File: src/rtl/vdp_pkg.sv
// ============================================================================
//  Module      : vdp_pkg
//  Description : Shared types and constants for the VDP command/data port.
//                Command codes, port FSM states and the Z80 I/O port numbers.
//  Revision    : 1.0
// ============================================================================
`default_nettype none

package vdp_pkg;

    // Z80 I/O port numbers decoded upstream by vdp_port_decoder
    localparam logic [7:0] VDP_DATA_PORT = 8'hBE;
    localparam logic [7:0] VDP_CTRL_PORT = 8'hBF;

    // Two-bit command code carried in bits [7:6] of the second control byte
    typedef enum logic [1:0] {
        CODE_VRAM_RD = 2'd0,
        CODE_VRAM_WR = 2'd1,
        CODE_REG_WR  = 2'd2,
        CODE_CRAM_WR = 2'd3
    } cmd_code_t;

    // Port engine states; only IDLE accepts a new access
    typedef enum logic [1:0] {
        IDLE     = 2'd0,
        WR_VRAM  = 2'd1,
        RD_FETCH = 2'd2
    } cmd_state_t;

endpackage

`default_nettype wire

File: src/rtl/vdp_addr_ptr.sv
// ============================================================================
//  Module      : vdp_addr_ptr
//  Description : VRAM/CRAM address pointer. Low byte and high bits are loaded
//                separately from the two control bytes; increments wrap
//                modulo 2**ADDR_W.
//  Ports       : clk, rst_L      clock / async active-low reset
//                i_load_lo       load o_addr[7:0] from i_data
//                i_load_hi       load o_addr[ADDR_W-1:8] from i_data low bits
//                i_inc           o_addr <= o_addr + 1
//                i_data[7:0]     load data
//                o_addr          current pointer
//  Revision    : 1.0
// ============================================================================
`default_nettype none

module vdp_addr_ptr #(
    parameter int ADDR_W = 14
) (
    input  logic              clk,
    input  logic              rst_L,
    input  logic              i_load_lo,
    input  logic              i_load_hi,
    input  logic              i_inc,
    input  logic [7:0]        i_data,
    output logic [ADDR_W-1:0] o_addr
);

    localparam logic [ADDR_W-1:0] c_one = {{(ADDR_W-1){1'b0}}, 1'b1};

    logic [ADDR_W-1:0] r_addr;

    // Loads only happen in IDLE and increments only on completion, so the
    // controls are never asserted together; the priority is just a safeguard.
    always_ff @(posedge clk or negedge rst_L) begin
        if (!rst_L) begin
            r_addr <= '0;
        end else if (i_load_lo) begin
            r_addr[7:0] <= i_data;
        end else if (i_load_hi) begin
            r_addr[ADDR_W-1:8] <= i_data[ADDR_W-9:0];
        end else if (i_inc) begin
            r_addr <= r_addr + c_one;
        end
    end

    assign o_addr = r_addr;

endmodule

`default_nettype wire

File: src/rtl/vdp_cmd_port.sv
// ============================================================================
//  Module      : vdp_cmd_port
//  Description : Z80-facing command/data port engine of the VDP. Converts one
//                decoder access into a register write, CRAM write or a
//                handshaked VRAM read/write. Owns the two-byte control latch,
//                address pointer, command code and read buffer.
//  Ports       : clk, rst_L                  clock / async active-low reset
//                MODE, CSW_L, CSR_L, vdp_go  decoder strobes (1 = control)
//                data_in / data_out          Z80 bus in / read buffer out
//                int_ack                     pulse on status (control) read
//                rf_addr, rf_data_in, rf_en  register file write
//                vram_addr/wdata/re/we       VRAM request, held until ack
//                vram_ack, vram_rdata        VRAM completion / read data
//                cram_addr/wdata/we          CRAM write
//                code                        current command code
//                overrun                     pulse: access while busy
//  Revision    : 1.0
// ============================================================================
`default_nettype none

module vdp_cmd_port
    import vdp_pkg::*;
#(
    parameter int ADDR_W   = 14,
    parameter int CRAM_AW  = 5,
    parameter int NUM_REGS = 11
) (
    input  logic               clk,
    input  logic               rst_L,
    input  logic               MODE,
    input  logic               CSW_L,
    input  logic               CSR_L,
    input  logic               vdp_go,
    input  logic [7:0]         data_in,
    output logic [7:0]         data_out,
    output logic               int_ack,
    output logic [3:0]         rf_addr,
    output logic [7:0]         rf_data_in,
    output logic               rf_en,
    output logic [ADDR_W-1:0]  vram_addr,
    output logic [7:0]         vram_wdata,
    output logic               vram_re,
    output logic               vram_we,
    input  logic               vram_ack,
    input  logic [7:0]         vram_rdata,
    output logic [CRAM_AW-1:0] cram_addr,
    output logic [5:0]         cram_wdata,
    output logic               cram_we,
    output logic [1:0]         code,
    output logic               overrun
);

    localparam logic [4:0] c_num_regs = 5'(NUM_REGS);

    cmd_state_t r_state, w_state_nx;
    cmd_code_t  r_code;
    logic       r_go_q;
    logic       r_first;
    logic [7:0] r_rbuf;

    logic [ADDR_W-1:0] w_addr;
    cmd_code_t         w_new_code;
    logic w_strobe, w_wr, w_rd, w_act, w_idle, w_take;
    logic w_ctrl_lo, w_ctrl_hi, w_ctrl_rd, w_data_wr, w_data_rd;
    logic w_cram_wr, w_ack, w_inc, w_reg_wr;

    // vdp_go is held for two cycles; act only on its rising edge.
    assign w_strobe   = vdp_go & ~r_go_q;
    assign w_wr       = ~CSW_L;
    assign w_rd       = ~CSR_L & CSW_L;
    assign w_act      = w_strobe & (w_wr | w_rd);
    assign w_idle     = (r_state == IDLE);
    assign w_take     = w_act & w_idle;

    assign w_ctrl_lo  = w_take &  MODE & w_wr &  r_first;
    assign w_ctrl_hi  = w_take &  MODE & w_wr & ~r_first;
    assign w_ctrl_rd  = w_take &  MODE & w_rd;
    assign w_data_wr  = w_take & ~MODE & w_wr;
    assign w_data_rd  = w_take & ~MODE & w_rd;

    assign w_new_code = cmd_code_t'(data_in[7:6]);
    assign w_reg_wr   = w_ctrl_hi & (w_new_code == CODE_REG_WR);
    assign w_cram_wr  = w_data_wr & (r_code == CODE_CRAM_WR);
    // An ack arriving while IDLE belongs to nobody and is dropped.
    assign w_ack      = vram_ack & ~w_idle;
    assign w_inc      = w_ack | w_cram_wr;

    vdp_addr_ptr #(
        .ADDR_W (ADDR_W)
    ) u_addr_ptr (
        .clk       (clk),
        .rst_L     (rst_L),
        .i_load_lo (w_ctrl_lo),
        .i_load_hi (w_ctrl_hi),
        .i_inc     (w_inc),
        .i_data    (data_in),
        .o_addr    (w_addr)
    );

    always_ff @(posedge clk or negedge rst_L) begin
        if (!rst_L) begin
            r_state <= IDLE;
        end else begin
            r_state <= w_state_nx;
        end
    end

    always_comb begin
        w_state_nx = r_state;
        case (r_state)
            IDLE: begin
                if ((w_ctrl_hi && w_new_code == CODE_VRAM_RD) || w_data_rd) begin
                    w_state_nx = RD_FETCH;
                end else if (w_data_wr && r_code != CODE_CRAM_WR) begin
                    w_state_nx = WR_VRAM;
                end
            end
            WR_VRAM, RD_FETCH: begin
                if (vram_ack) begin
                    w_state_nx = IDLE;
                end
            end
            default: w_state_nx = IDLE;
        endcase
    end

    always_ff @(posedge clk or negedge rst_L) begin
        if (!rst_L) begin
            r_go_q     <= 1'b0;
            r_first    <= 1'b1;
            r_code     <= CODE_VRAM_RD;
            r_rbuf     <= 8'h00;
            rf_addr    <= 4'h0;
            rf_data_in <= 8'h00;
            rf_en      <= 1'b0;
            cram_addr  <= '0;
            cram_wdata <= 6'h00;
            cram_we    <= 1'b0;
            vram_wdata <= 8'h00;
            int_ack    <= 1'b0;
            overrun    <= 1'b0;
        end else begin
            r_go_q  <= vdp_go;
            int_ack <= w_ctrl_rd;
            overrun <= w_act & ~w_idle;
            rf_en   <= w_reg_wr & ({1'b0, data_in[3:0]} < c_num_regs);
            cram_we <= w_cram_wr;

            // Any accepted access except the first control byte re-arms the
            // control latch, so a stray byte never pairs with a later one.
            if (w_take) begin
                r_first <= ~w_ctrl_lo;
            end
            if (w_ctrl_hi) begin
                r_code <= w_new_code;
            end
            if (w_reg_wr) begin
                rf_addr    <= data_in[3:0];
                rf_data_in <= w_addr[7:0];
            end
            if (w_cram_wr) begin
                cram_addr  <= w_addr[CRAM_AW-1:0];
                cram_wdata <= data_in[5:0];
            end
            if (w_data_wr && r_code != CODE_CRAM_WR) begin
                vram_wdata <= data_in;
            end
            // Data writes also land in the read buffer (SMS VDP behaviour).
            if (w_data_wr) begin
                r_rbuf <= data_in;
            end else if (w_ack && r_state == RD_FETCH) begin
                r_rbuf <= vram_rdata;
            end
        end
    end

    assign vram_we   = (r_state == WR_VRAM);
    assign vram_re   = (r_state == RD_FETCH);
    assign vram_addr = w_addr;
    assign data_out  = r_rbuf;
    assign code      = r_code;

endmodule

`default_nettype wire

File: config.mk
export PLATFORM = ihp-sg13g2
export DESIGN_NAME = vdp_cmd_port
export DESIGN_NICKNAME = d
export VERILOG_FILES = /design/src/rtl/vdp_pkg.sv /design/src/rtl/vdp_addr_ptr.sv /design/src/rtl/vdp_cmd_port.sv
export SDC_FILE = /design/constraint.sdc
export NUM_CORES = 1
export LEC_CHECK = 0
export ABC_AREA = 1
export BUFFER_PORTS_ARGS = -buffer_cell sg13g2_buf_2
export CORE_MARGIN = 25
export CORE_UTILIZATION = 40
export CTS_CLUSTER_DIAMETER = 40
export DETAILED_ROUTE_END_ITERATION = 7
export SLEW_MARGIN = 20
export SYNTH_ARGS = -nofsm -noshare
export SYNTH_HDL_FRONTEND = slang
export SYNTH_SLANG_ARGS = --single-unit
File: constraint.sdc
create_clock -name clk -period 4.8 [get_ports clk]
set_clock_uncertainty 0.15 [all_clocks]
set_input_delay 0.96 -clock clk [delete_from_list [all_inputs] [get_ports clk]]
set_output_delay 0.96 -clock clk [all_outputs]
set_load 0.05 [all_outputs]
After elaboration in Yosys (flattened, before gate mapping)
Index checks and enable logic that the tools add are counted.
{"block": "totals", "reg_bits": 63, "inputBits": 23, "output_inout_bits": 61, "elab_cells": 75}
{"block": "classes", "add_sub_neg": 1, "order_cmp": 1, "eq_ne": 8, "muxes": 10, "bitwise_logic": 26, "n_reduce_logical": 13}
{"cell": "$mux W8", "n": 4}
{"cell": "$and A1 B1 Y1", "n": 17}
{"cell": "$add A14 B1 Y14 const B", "n": 1}
{"cell": "$mux W14", "n": 1}
{"cell": "$not A1 Y1", "n": 7}
{"cell": "$eq A2 B2 Y1 const B", "n": 3}
{"cell": "$mux W2", "n": 3}
{"cell": "$mux W6", "n": 1}
{"cell": "$ne A2 B2 Y1 const B", "n": 3}
{"cell": "$reduce_and A2 Y1", "n": 3}
{"cell": "$reduce_bool A2 Y1", "n": 3}
{"cell": "$logic_not A2 Y1", "n": 2}
{"cell": "$lt A4 B4 Y1 const B", "n": 1}
{"cell": "$pmux W2 S2", "n": 1}
{"cell": "$logic_and A1 B1 Y1", "n": 3}
{"cell": "$ne A3 B1 Y1 const B", "n": 1}
{"cell": "$eq A2 B1 Y1 const B", "n": 1}
{"cell": "$or A1 B1 Y1", "n": 2}
{"cell": "$reduce_or A2 Y1", "n": 1}
{"cell": "$logic_or A1 B1 Y1", "n": 1}

Logic depth before layout (Yosys ltp)
Gate-level depths: netlist of run 1.
{"block": "depth", "depth_word": 12, "mapped_depth": 11, "mapped_depth_nobuf": 11}

Modules after synthesis
Synthesis of run 1 repeated with hierarchy kept, for this count alone.
{"block": "unflattened", "cells_unflattened": 305, "area_unflattened_um2": 5185.0}
{"module": "vdp_cmd_port", "n_inst": 1, "cells_each": 203, "area_each_um2": 3699.3, "seq_area_each_um2": 2400.5}
{"module": "vdp_addr_ptr", "n_inst": 1, "cells_each": 102, "area_each_um2": 1485.7, "seq_area_each_um2": 685.8}

Least setup slack after synthesis of run 1
OpenSTA, ideal clock, no wires.
{"block": "synth_path", "path_type": "input to register", "startpoint": "input vdp_go", "endpoint": "register u_addr_ptr.r_addr[10], in the netlist u_addr_ptr.o_addr[10]", "t_arrival_ns": 2.047, "t_required_ns": 4.525, "slack_ns": 2.478, "path_stages": 10, "path_buffers": 1, "cell_sequence": "inv_1 > nor2_1 > nand3_1 > nor3_2 > nand2_2 > o21ai_1 > buf_2 > nand2_2 > xor2_1 > a21oi_1"}
{"block": "synth_between", "elab_chain_len": 9}
{"element": "start: declaration", "line": "vdp_cmd_port.sv:33", "text": "input logic vdp_go,"}
{"element": "$and A1 B1 Y1 (*)", "line": "vdp_cmd_port.sv:68", "text": "assign w_strobe = vdp_go & ~r_go_q;"}
{"element": "$and A1 B1 Y1 (*)", "line": "vdp_cmd_port.sv:71", "text": "assign w_act = w_strobe & (w_wr | w_rd);"}
{"element": "$and A1 B1 Y1 (*)", "line": "vdp_cmd_port.sv:73", "text": "assign w_take = w_act & w_idle;"}
{"element": "$and A1 B1 Y1 (2 in series)", "line": "vdp_cmd_port.sv:78", "text": "assign w_data_wr = w_take & ~MODE & w_wr;"}
{"element": "$and A1 B1 Y1", "line": "vdp_cmd_port.sv:83", "text": "assign w_cram_wr = w_data_wr & (r_code == CODE_CRAM_WR);"}
{"element": "$or A1 B1 Y1", "line": "vdp_cmd_port.sv:86", "text": "assign w_inc = w_ack | w_cram_wr;"}
{"element": "$reduce_bool A2 Y1 (no source line)"}
{"element": "$reduce_and A2 Y1 (no source line)"}
{"element": "end signal: indexed assignment", "line": "vdp_addr_ptr.sv:40", "text": "r_addr[ADDR_W-1:8] <= i_data[ADDR_W-9:0];"}
{"element": "end signal: assignment", "line": "vdp_addr_ptr.sv:42", "text": "r_addr <= r_addr + c_one;"}
{"element": "end: declaration", "line": "vdp_addr_ptr.sv:30", "text": "logic [ADDR_W-1:0] r_addr;"}
Mark *: on every way between the ends. The rest lies on a longest branch, timed or not.
A chain may end at the register's enable or synchronous reset.

Final worst setup path of run 1
{"block": "layout_path", "startpoint": "input vdp_go", "endpoint": "register rf_en"}
{"block": "layout_between", "elab_chain_len": 8}
{"element": "$and A1 B1 Y1", "line": "vdp_cmd_port.sv:68"}
{"element": "$and A1 B1 Y1", "line": "vdp_cmd_port.sv:71"}
{"element": "$and A1 B1 Y1", "line": "vdp_cmd_port.sv:73"}
{"element": "$and A1 B1 Y1 (3 in series)", "line": "vdp_cmd_port.sv:76", "text": "assign w_ctrl_hi = w_take & MODE & w_wr & ~r_first;"}
{"element": "$and A1 B1 Y1", "line": "vdp_cmd_port.sv:82", "text": "assign w_reg_wr = w_ctrl_hi & (w_new_code == CODE_REG_WR);"}
{"element": "$and A1 B1 Y1", "line": "vdp_cmd_port.sv:146", "text": "rf_en <= w_reg_wr & ({1'b0, data_in[3:0]} < c_num_regs);"}
{"element": "end signal: assignment", "line": "vdp_cmd_port.sv:146"}
{"element": "end: declaration", "line": "vdp_cmd_port.sv:39", "text": "output logic rf_en,"}
No other way between the ends.

==> flow_summary.yaml, run 1 <==
status:
  status: "complete, but fails checks"
  violations: "fanout limit"
clock_network:
  h-tree-depth: 4
  cts_buffers: 17
  hold_buffers: 0
  clock_sinks: 63
  cts_setup_buffers: 0
  cts-root-buf: "buf_4"
  cts.clk_slew.worst_paths_ns: 0.03
  cts_tree: "done"
  clk_latency_ns: 0.33
  clk_path_buf_depth: 2
  post_cts_resized: 0
grt:
  grt_pass1_wl_um: 17010
  grt_max_degree: 17
  grt_usage: 0.05995
  antenna_found_initial: 0
  grt-ovfl-total: 0
  grt_pass1_vias: 2496
critical_path:
  reg2reg_setup_slack_ns: 2.72
  critPathLaunchType: "input pin"
  required_ns: 4.86
  worstReg2RegEnd: "rf_en"
  endpoint_kind: "register"
  worstSetupPathType: "input pin to register"
  crit_arrival_ns: 2.63
  worstPathMaxFanout: 8
  rr_startpoint: "r_state[0]"
  rr_worst_depth: 11
  crit_start: "vdp_go"
floorplan:
  fp-row-count: 29
  die_w_um: 162.5
  die_area_mm2: 0.02640
  num_tap_cells: 0
  ios: 84
  core_mm2: 0.01226
  start_util: 0.4128
  die_y_um: 162.5
logic_synthesis:
  synth_most_common_cell: "dfrbpq_1"
  synthesis.nets: 332
  yosysUniqueCellTypes: 23
  synth_top_cell_by_area: "dfrbpq_1"
  synth.avg_cell_area_um2: 16.38
  synth-main-ff-cell: "dfrbpq_1"
  ys_seq_area_frac: 0.6100
  synth_area_mm2: 0.005060
  synth_top_cell_area_share: 0.6100
  synthCells: 309
  yosys_warnings: 1
  ys_top_cells_by_count: "dfrbpq_1 (63), inv_1 (52), nand2_1 (50), o21ai_1 (41), nor2_1 (30)"
  ys_ff_latch: 63
  synth_area_leaders: "dfrbpq_1 (61%), o21ai_1 (7.4%), nand2_1 (7.2%), inv_1 (5.6%), nor2_1 (4.3%)"
placement:
  hpwlAfterDp_um: 9028
  place_ws_ns: 1.906
  port_buffers: 83
  gp_congestion: 0.5062
detailed_routing:
  drtIter0Drc: 120
  firstDrtPassIters: 4
  drt_wl_total_um: 11400
  metal4_length_um: 161
  routedWlPerCell_um: 27.02
  wl_metal3_um: 4920
  drcViolationCount: 0
  routed.top_layer: "Metal4"
  vias_per_cell: 5.694
  vias: 2403
  ant_nets: 0
  route.layer.metal2.wl_um: 6321
worst_hold_path:
  min_from: "vram_wdata[7]"
  hold_class: "register to register"
  hold_path_end: "vram_wdata[7]"
  hold_depth: 2
power_and_ir_drop:
  vdd_drop_max_uv: 3363
  cellPowerDensity_mw_per_mm2: 295.6
  p_leak_nw: 405.2
timing:
  tightest_slew_ns: 0.3750
  fin_tns_setup_ns: 0
  post-route-worst-setup-slack_ns: 2.227
  drv_fanout: 1
  slew_viol_final: 0
  rsz0062_at_grt: "false"
  max_freq_ghz: 0.3886
  fin_crit_sh: 0.5361
  hold_slack_ns: 0.1392
  hold_violations: 0
  max_slew_margin: 0.8505
  min_period_ns: 2.573
  setup_violations: 0
layout:
  area_growth_pct: 24.35
  antenna_cells: 0
  layout-drive-gt1-share: 0.2512
  finalNetCount: 446
run:
  drv_cap: 0
## worst max path at each step
stage | end | slack, ns | cells past startpoint
6_report | rf_en | 2.23 | 13
5_1_grt | rf_en | 2.03 | 13
4_1_cts | rf_en | 2.25 | 13
3_5_place_dp | rf_en | 1.91 | 13
3_3_place_gp | rf_en | 2.01 | 13
2_1_floorplan | u_addr_ptr.o_addr[10] | 2.48 | 10
## per-layer routing
| layer | global-route usage | up-vias |
|---|---|---|
| Metal5 | 0 | - |
| Metal4 | 0 | 0 |
| Metal3 | 0.09298 | 29 |
| Metal2 | 0.1537 | 1091 |
| Metal1 | - | 1283 |
## cell usage in the layout, fill, tap and decap left out, drive strengths merged
cell,netlist,layout
nor2b,1,1
nor2,31,31
nor3,4,4
o21ai,41,41
a22oi,15,15
nand2b,1,1
nand4,2,2
nand3,9,9
a21oi,19,19
xor2,1,1
xnor2,3,3
buf,7,119
a21o,2,2
inv,53,54
dfrbpq,63,63
nand3b,2,2
nand2,53,53
nor4,2,2
## kinds of logic (layout without fill, tap and decap cells)
kind of cell	Yosys count	in the layout	synth area share
flops	63	63	0.6100
simple gates	105	105	0.1653
xor+xnor	4	4	0.01147
buf+inv	60	173	0.06849
compound gates	77	77	0.1448
## registers in the layout, indices dropped and copies added, names as in the netlist
register / count
u_addr_ptr.o_addr: 14
data_out: 8
rf_data_in: 8
vram_wdata: 8
cram_wdata: 6
cram_addr: 5
rf_addr: 4
code: 2
r_state: 2
cram_we: 1
int_ack: 1
overrun: 1
r_first: 1
r_go_q: 1
rf_en: 1
## per-stage QoR
stage	utilization	instance area (µm²)	std cells	power [mW]
2_1_floorplan	-	5060	309	1.300
6_report	0.5132	6292	422	1.860
4_1_cts	0.5132	6292	422	1.878
5_1_grt	0.5132	6292	422	1.946
3_3_place_gp	0.4808	5895	404	1.476
3_5_place_dp	0.4808	5895	404	1.479
## layout make-up
| type | instances | area, µm² |
|---|---|---|
| Inverter | 53 | 290.3 |
| Sequential cell | 63 | 3086 |
| Clock buffer | 17 | 391.9 |
| Clock inverter | 1 | 5.443 |
| Timing Repair Buffer | 102 | 890.9 |
| Fill cell | 725 | 5968 |
| Multi-Input combinational cell | 186 | 1628 |
## power breakdown
group	internal, mW	switching (mW)	total (mW)
clock network	0.251	0.143	0.395
registers	0.899	0.0604	0.959
logic	0.139	0.367	0.506
total	1.29	0.571	1.86
## worst max-delay path: stages
cell	delay, ns
buf_2	0.06
inv_1	0.03
nor2_1	0.07
nand3_1	0.19
nor3_1	0.17
nand2_1	0.20
inv_2	0.12
nand2_1	0.09
nor2_1	0.26
buf_1	0.22
inv_1	0.09
nor2_1	0.09
a21o_1	0.09
(Power assumes the default switching activity.)
==> run 2, diff against run 1 <==
Settings changed: ABC_AREA 1 to 0, PLACE_DENSITY from default to 0.67.
Clock period 4.8 ns to 2.1 ns, I/O delays scaled along.
==> flow_summary.yaml, run 2 <==
logic_synthesis:
  synth_area_leaders: "dfrbpq_1 (60%), mux2_1 (12%), nand2_1 (5.7%), xnor2_1 (3.1%), o21ai_1 (3.0%)"
  synth_most_common_cell: "dfrbpq_1"
  synth-main-ff-cell: "dfrbpq_1"
  synthesis.nets: 269
  yosysUniqueCellTypes: 28
  ys_top_cells_by_count: "dfrbpq_1 (63), nand2_1 (40), mux2_1 (33), o21ai_1 (17), a21oi_1 (13)"
  synth.avg_cell_area_um2: 20.81
  yosys_warnings: 1
  ys_seq_area_frac: 0.6028
  synthCells: 246
  ys_ff_latch: 63
  synth_area_mm2: 0.005120
  synth_top_cell_area_share: 0.6028
  synth_top_cell_by_area: "dfrbpq_1"
critical_path:
  required_ns: 1.53
  crit_arrival_ns: 0.88
  critPathTopFamily: "flip-flops"
  path_buf_inv: 1
  critPathLaunchType: "register"
  cp_cell_sequence: "nor2b_1 > buf_2"
  worstSetupPathType: "register to output port"
  cpPeakStageDelay_ns: 0.20
  worstPathMaxFanout: 4
  endpoint_kind: "output port"
  cp_slowest_cell: "dfrbpq_1"
floorplan:
  ios: 84
  start_util: 0.4159
  num_tap_cells: 0
  fp-row-count: 29
  die_y_um: 163.1
  die_w_um: 163.1
  core_mm2: 0.01231
  die_area_mm2: 0.02661
timing:
  max_slew_margin: 0.8652
  setup_violations: 0
  fin_tns_setup_ns: 0
  fin_crit_sh: 0.6890
  max_freq_ghz: 0.6911
  min_period_ns: 1.447
  drv_fanout: 1
  slew_viol_final: 0
  hold_violations: 0
  tightest_slew_ns: 0.3379
  rsz0062_at_grt: "false"
  post-route-worst-setup-slack_ns: 0.6531
detailed_routing:
  routedWlPerCell_um: 31.13
  drtIter0Drc: 83
  wl_metal3_um: 5164
  vias_per_cell: 5.903
  ant_nets: 0
  vias: 2119
  firstDrtPassIters: 4
  drcViolationCount: 0
  metal4_length_um: 70
  route.layer.metal2.wl_um: 5943
  drt_wl_total_um: 11180
power_and_ir_drop:
  p_leak_nw: 410.7
  vdd_drop_max_uv: 7508
  total_power_mw: 3.786
  cellPowerDensity_mw_per_mm2: 597.8
grt:
  grt_max_degree: 17
  grt_pass1_wl_um: 16570
  grt_pass1_vias: 2292
  grt-ovfl-total: 0
  antenna_found_initial: 0
  grt_usage: 0.05907
clock_network:
  clk_latency_ns: 0.33
  post_cts_resized: 0
  clock_sinks: 63
  cts_setup_buffers: 0
  cts_buffers: 17
  hold_buffers: 0
  h-tree-depth: 4
  clk_path_buf_depth: 2
  cts_tree: "done"
  cts.clk_slew.worst_paths_ns: 0.03
  cts-root-buf: "buf_4"
layout:
  layout_commonest_cell: "buf_2"
  seqCellArea_mm2: 0.003086
  finalNetCount: 383
  final_cell_mix: "buf_2 (84), dfrbpq_1 (63), nand2_1 (40)"
  antenna_cells: 0
  layout-drive-gt1-share: 0.2925
  final_area_mm2: 0.006334
  largest_reg_flops: 14
  area_growth_pct: 23.71
  multiInputGateArea_mm2: 0.001887
  fillCellCount: 701
  regMostFlops: "u_addr_ptr.o_addr"
placement:
  port_buffers: 83
  hpwlAfterDp_um: 8755
  place_ws_ns: 0.4258
  gp_congestion: 0.5184
  dpl_cell_area_mm2: 0.005937
run:
  drv_cap: 0
status:
  status: "complete, but fails checks"
  violations: "fanout limit"
worst_hold_path:
  hold_class: "input pin to register"
run 2: cell count changes in the layout (fill, tap and decap cells not counted), moves of 6 or more:
cell	delta
xnor2_1	+8
nor2_1	-28
o21ai_1	-24
mux2_1	+33
inv_1	-47
a22oi_1	-6
nand2_1	-10
a21oi_1	-6
run 2: worst reg2reg max path, stage by stage, from the launching register on:
cell and delay [ns]:
dfrbpq_1 0.19, or2_1 0.16, nor4_2 0.15, buf_1 0.22, buf_1 0.20, nand2_1 0.10
o21ai_1 0.05, mux2_1 0.11
run 2: area by class of cell:
class | count | area share
clock buffer | 17 | 0.06187
clock inverter | 1 | 0.0008594
inverter | 5 | 0.004297
multi-input combinational | 165 | 0.2979
sequential | 63 | 0.4873
timing repair buffer | 108 | 0.1478
run 2: stage by stage:
step / hold slack [ns] / instances / util
global placement: 0.1236 / 341 / 0.4822
finish: 0.03798 / 359 / 0.5144
global route: 0.005585 / 359 / 0.5144
detailed placement: 0.1252 / 341 / 0.4822
floorplan: 0.1483 / 246 / -
CTS: 0.02476 / 359 / 0.5144
run 2: final timing paths:
path	startpoint	end	slack, ns	cells past startpoint
setup / recovery	r_state[1]	vram_re	0.65	2
hold / removal	vdp_go	r_go_q	0.04	1
setup reg to reg	r_state[0]	u_addr_ptr.o_addr[13]	0.65	7
hold reg to reg	data_out[5]	data_out[5]	0.14	2
max in group asynchronous	rst_L	rf_addr[1]	1.12	3
min in group asynchronous	rst_L	int_ack	0.15	1
run 2: cells by family (layout without fill, tap and decap cells):
group | Yosys count | in the layout | synth area share
buf+inv | 18 | 131 | 0.02870
mux | 33 | 33 | 0.1169
compound gates | 40 | 40 | 0.07471
flops | 63 | 63 | 0.6028
xor+xnor | 12 | 12 | 0.03402
simple gates | 80 | 80 | 0.1428
run 2: per-layer routing:
| metal | track usage | share of wire | vias to the layer above |
|---|---|---|---|
| Metal4 | 0 | 0.0063 | 0 |
| Metal3 | 0.09550 | 0.46 | 14 |
| Metal1 | - | - | 1140 |
| Metal5 | 0 | 0 | - |
| Metal2 | 0.1464 | 0.53 | 965 |
run 2: power breakdown:
| group | internal, mW | switching (mW) |
|---|---|---|
| logic | 0.255 | 0.570 |
| clock network | 0.574 | 0.319 |
| registers | 1.93 | 0.137 |
| total | 2.76 | 1.03 |
==> run 3, diff against run 2 <==
Clock period 2.1 ns to 1.28 ns, I/O delays scaled along.
==> flow_summary.yaml, run 3 (synthesis gave the netlist of run 2 again) <==
layout:
  largest_reg_flops: 14
  final_cells: 421
  final_cell_mix: "buf_2 (90), dfrbpq_1 (55), buf_1 (44)"
  regMostFlops: "u_addr_ptr.o_addr"
  layout-drive-gt1-share: 0.3682
  layout_commonest_cell: "buf_2"
  postLayoutCoreUtil: 0.5948
  antenna_cells: 0
  final_area_mm2: 0.007323
  finalNetCount: 432
  area_growth_pct: 43.02
detailed_routing:
  firstDrtPassIters: 4
  routedWlPerCell_um: 28.93
  vias_per_cell: 5.606
  ant_nets: 0
  drt_wl_total_um: 12180
  drtIter0Drc: 101
  vias: 2360
  drcViolationCount: 0
critical_path:
  crit_top_cell: "buf_4"
  crit_arrival_ns: 1.33
  critPathLaunchType: "register"
  cp_cell_sequence: "or2_1 > buf_1 > nor4_2 > nand3b_1 > buf_4 > buf_4 > mux2_1"
  cpPeakStageDelay_ns: 0.19
  worstPathMaxFanout: 4
  required_ns: 1.34
  endpoint_kind: "register"
  reg2reg_setup_slack_ns: 0.003
  cp_slowest_cell: "dfrbpq_2"
  worstSetupPathType: "register to register"
run:
  drv_cap: 0
floorplan:
  start_util: 0.4159
  die_w_um: 163.1
  num_tap_cells: 0
  die_area_mm2: 0.02661
  core_mm2: 0.01231
  fp-row-count: 29
  die_y_um: 163.1
  ios: 84
power_and_ir_drop:
  vdd_drop_max_uv: 8400
  seqPwrFrac: 0.507
  p_leak_nw: 366.2
  p_sw_mw: 1.774
  total_power_mw: 6.576
  power.share.clock: 0.249
  cellPowerDensity_mw_per_mm2: 898.0
  swShare: 0.2698
  pwr-share-comb: 0.244
  p_int_mw: 4.801
clock_network:
  clk_path_buf_depth: 2
  cts_buffers: 17
  cts_tree: "done"
  clock_sinks: 63
  cts-root-buf: "buf_4"
  h-tree-depth: 4
  clk_latency_ns: 0.33
  cts.clk_slew.worst_paths_ns: 0.03
grt:
  antenna_found_initial: 0
  grt_pass1_vias: 2508
  grt_usage: 0.06387
  grt_max_degree: 17
  grt-ovfl-total: 0
  grt_pass1_wl_um: 18320
timing:
  rsz0062_at_grt: "true"
  setup_violations: 0
  tightest_slew_ns: 0.2195
  hold_slack_ns: 0.002159
  min_period_ns: 1.277
  slew_viol_final: 0
  max_freq_ghz: 0.7833
  drv_fanout: 1
  fin_crit_sh: 0.9974
  post-route-worst-setup-slack_ns: 0.003369
  fin_tns_setup_ns: 0
  hold_violations: 0
  max_slew_margin: 0.9125
status:
  violations: "fanout limit"
  status: "complete, but fails checks"
placement:
  gp_congestion: 0.5289
  dpl_cell_area_mm2: 0.006261
  hpwlAfterDp_um: 8998
  place_ws_ns: -0.09873
  port_buffers: 83
  dpl.cell_count: 366
worst_hold_path:
  hold_class: "input pin to register"
run 3: power by group through the flow:
stage	clock, mW	sequential, mW	combinational, mW
global route	1.76	3.37	1.73
global placement	0	3.36	1.49
detailed placement	0	3.37	1.50
CTS	1.66	3.35	1.54
floorplan	0	3.97	0.329
finish	1.64	3.33	1.61
run 3: critical path: cells and delay by family, from the launching register on:
| kind | cells | cell delay, ns |
|---|---|---|
| buf+inv | 3 | 0.29 |
| simple gates | 3 | 0.40 |
| mux | 1 | 0.14 |
| flops | 1 | 0.19 |
run 3: metal layers:
layer | global-route usage | part of all wire | routed length [µm] | vias to the layer above
Metal1 | - | - | - | 1248
Metal2 | 0.1622 | 0.55 | 6644 | 1070
Metal3 | 0.1003 | 0.44 | 5320 | 42
Metal4 | 0 | 0.018 | 215 | 0
Metal5 | 0 | 0 | 0 | -
run 3: layout make-up:
class                      instances  area, µm²
timing repair buffer             157       1751
multi-input combinational        165       1952
clock buffer                      30      486.3
fill                             664       4990
inverter                           5      27.22
clock inverter                     1      5.443
sequential                        63       3101
run 3: path summary, 6_finish.rpt:
check / startpoint / to / cells past startpoint
worst min-delay path: data_in[3] / rf_en / 2
worst min register to register: data_out[1] / data_out[1] / 2
min in group asynchronous: rst_L / u_addr_ptr.o_addr[7] / 2
max in group asynchronous: rst_L / cram_addr[4] / 3
worst max-delay path: r_state[0] / rf_data_in[5] / 7
worst max register to register: r_state[0] / rf_data_in[5] / 7
run 3: timing repair:
item / 4_1_cts / 5_1_grt
setup buffers: 3 / 9
pin swaps: 3 / 9
resized for setup: 7 / 37
endpoints found under the setup margin: 17 / 51
hold buffers: 13 / 1
hold endpoints to repair: 14 / 1
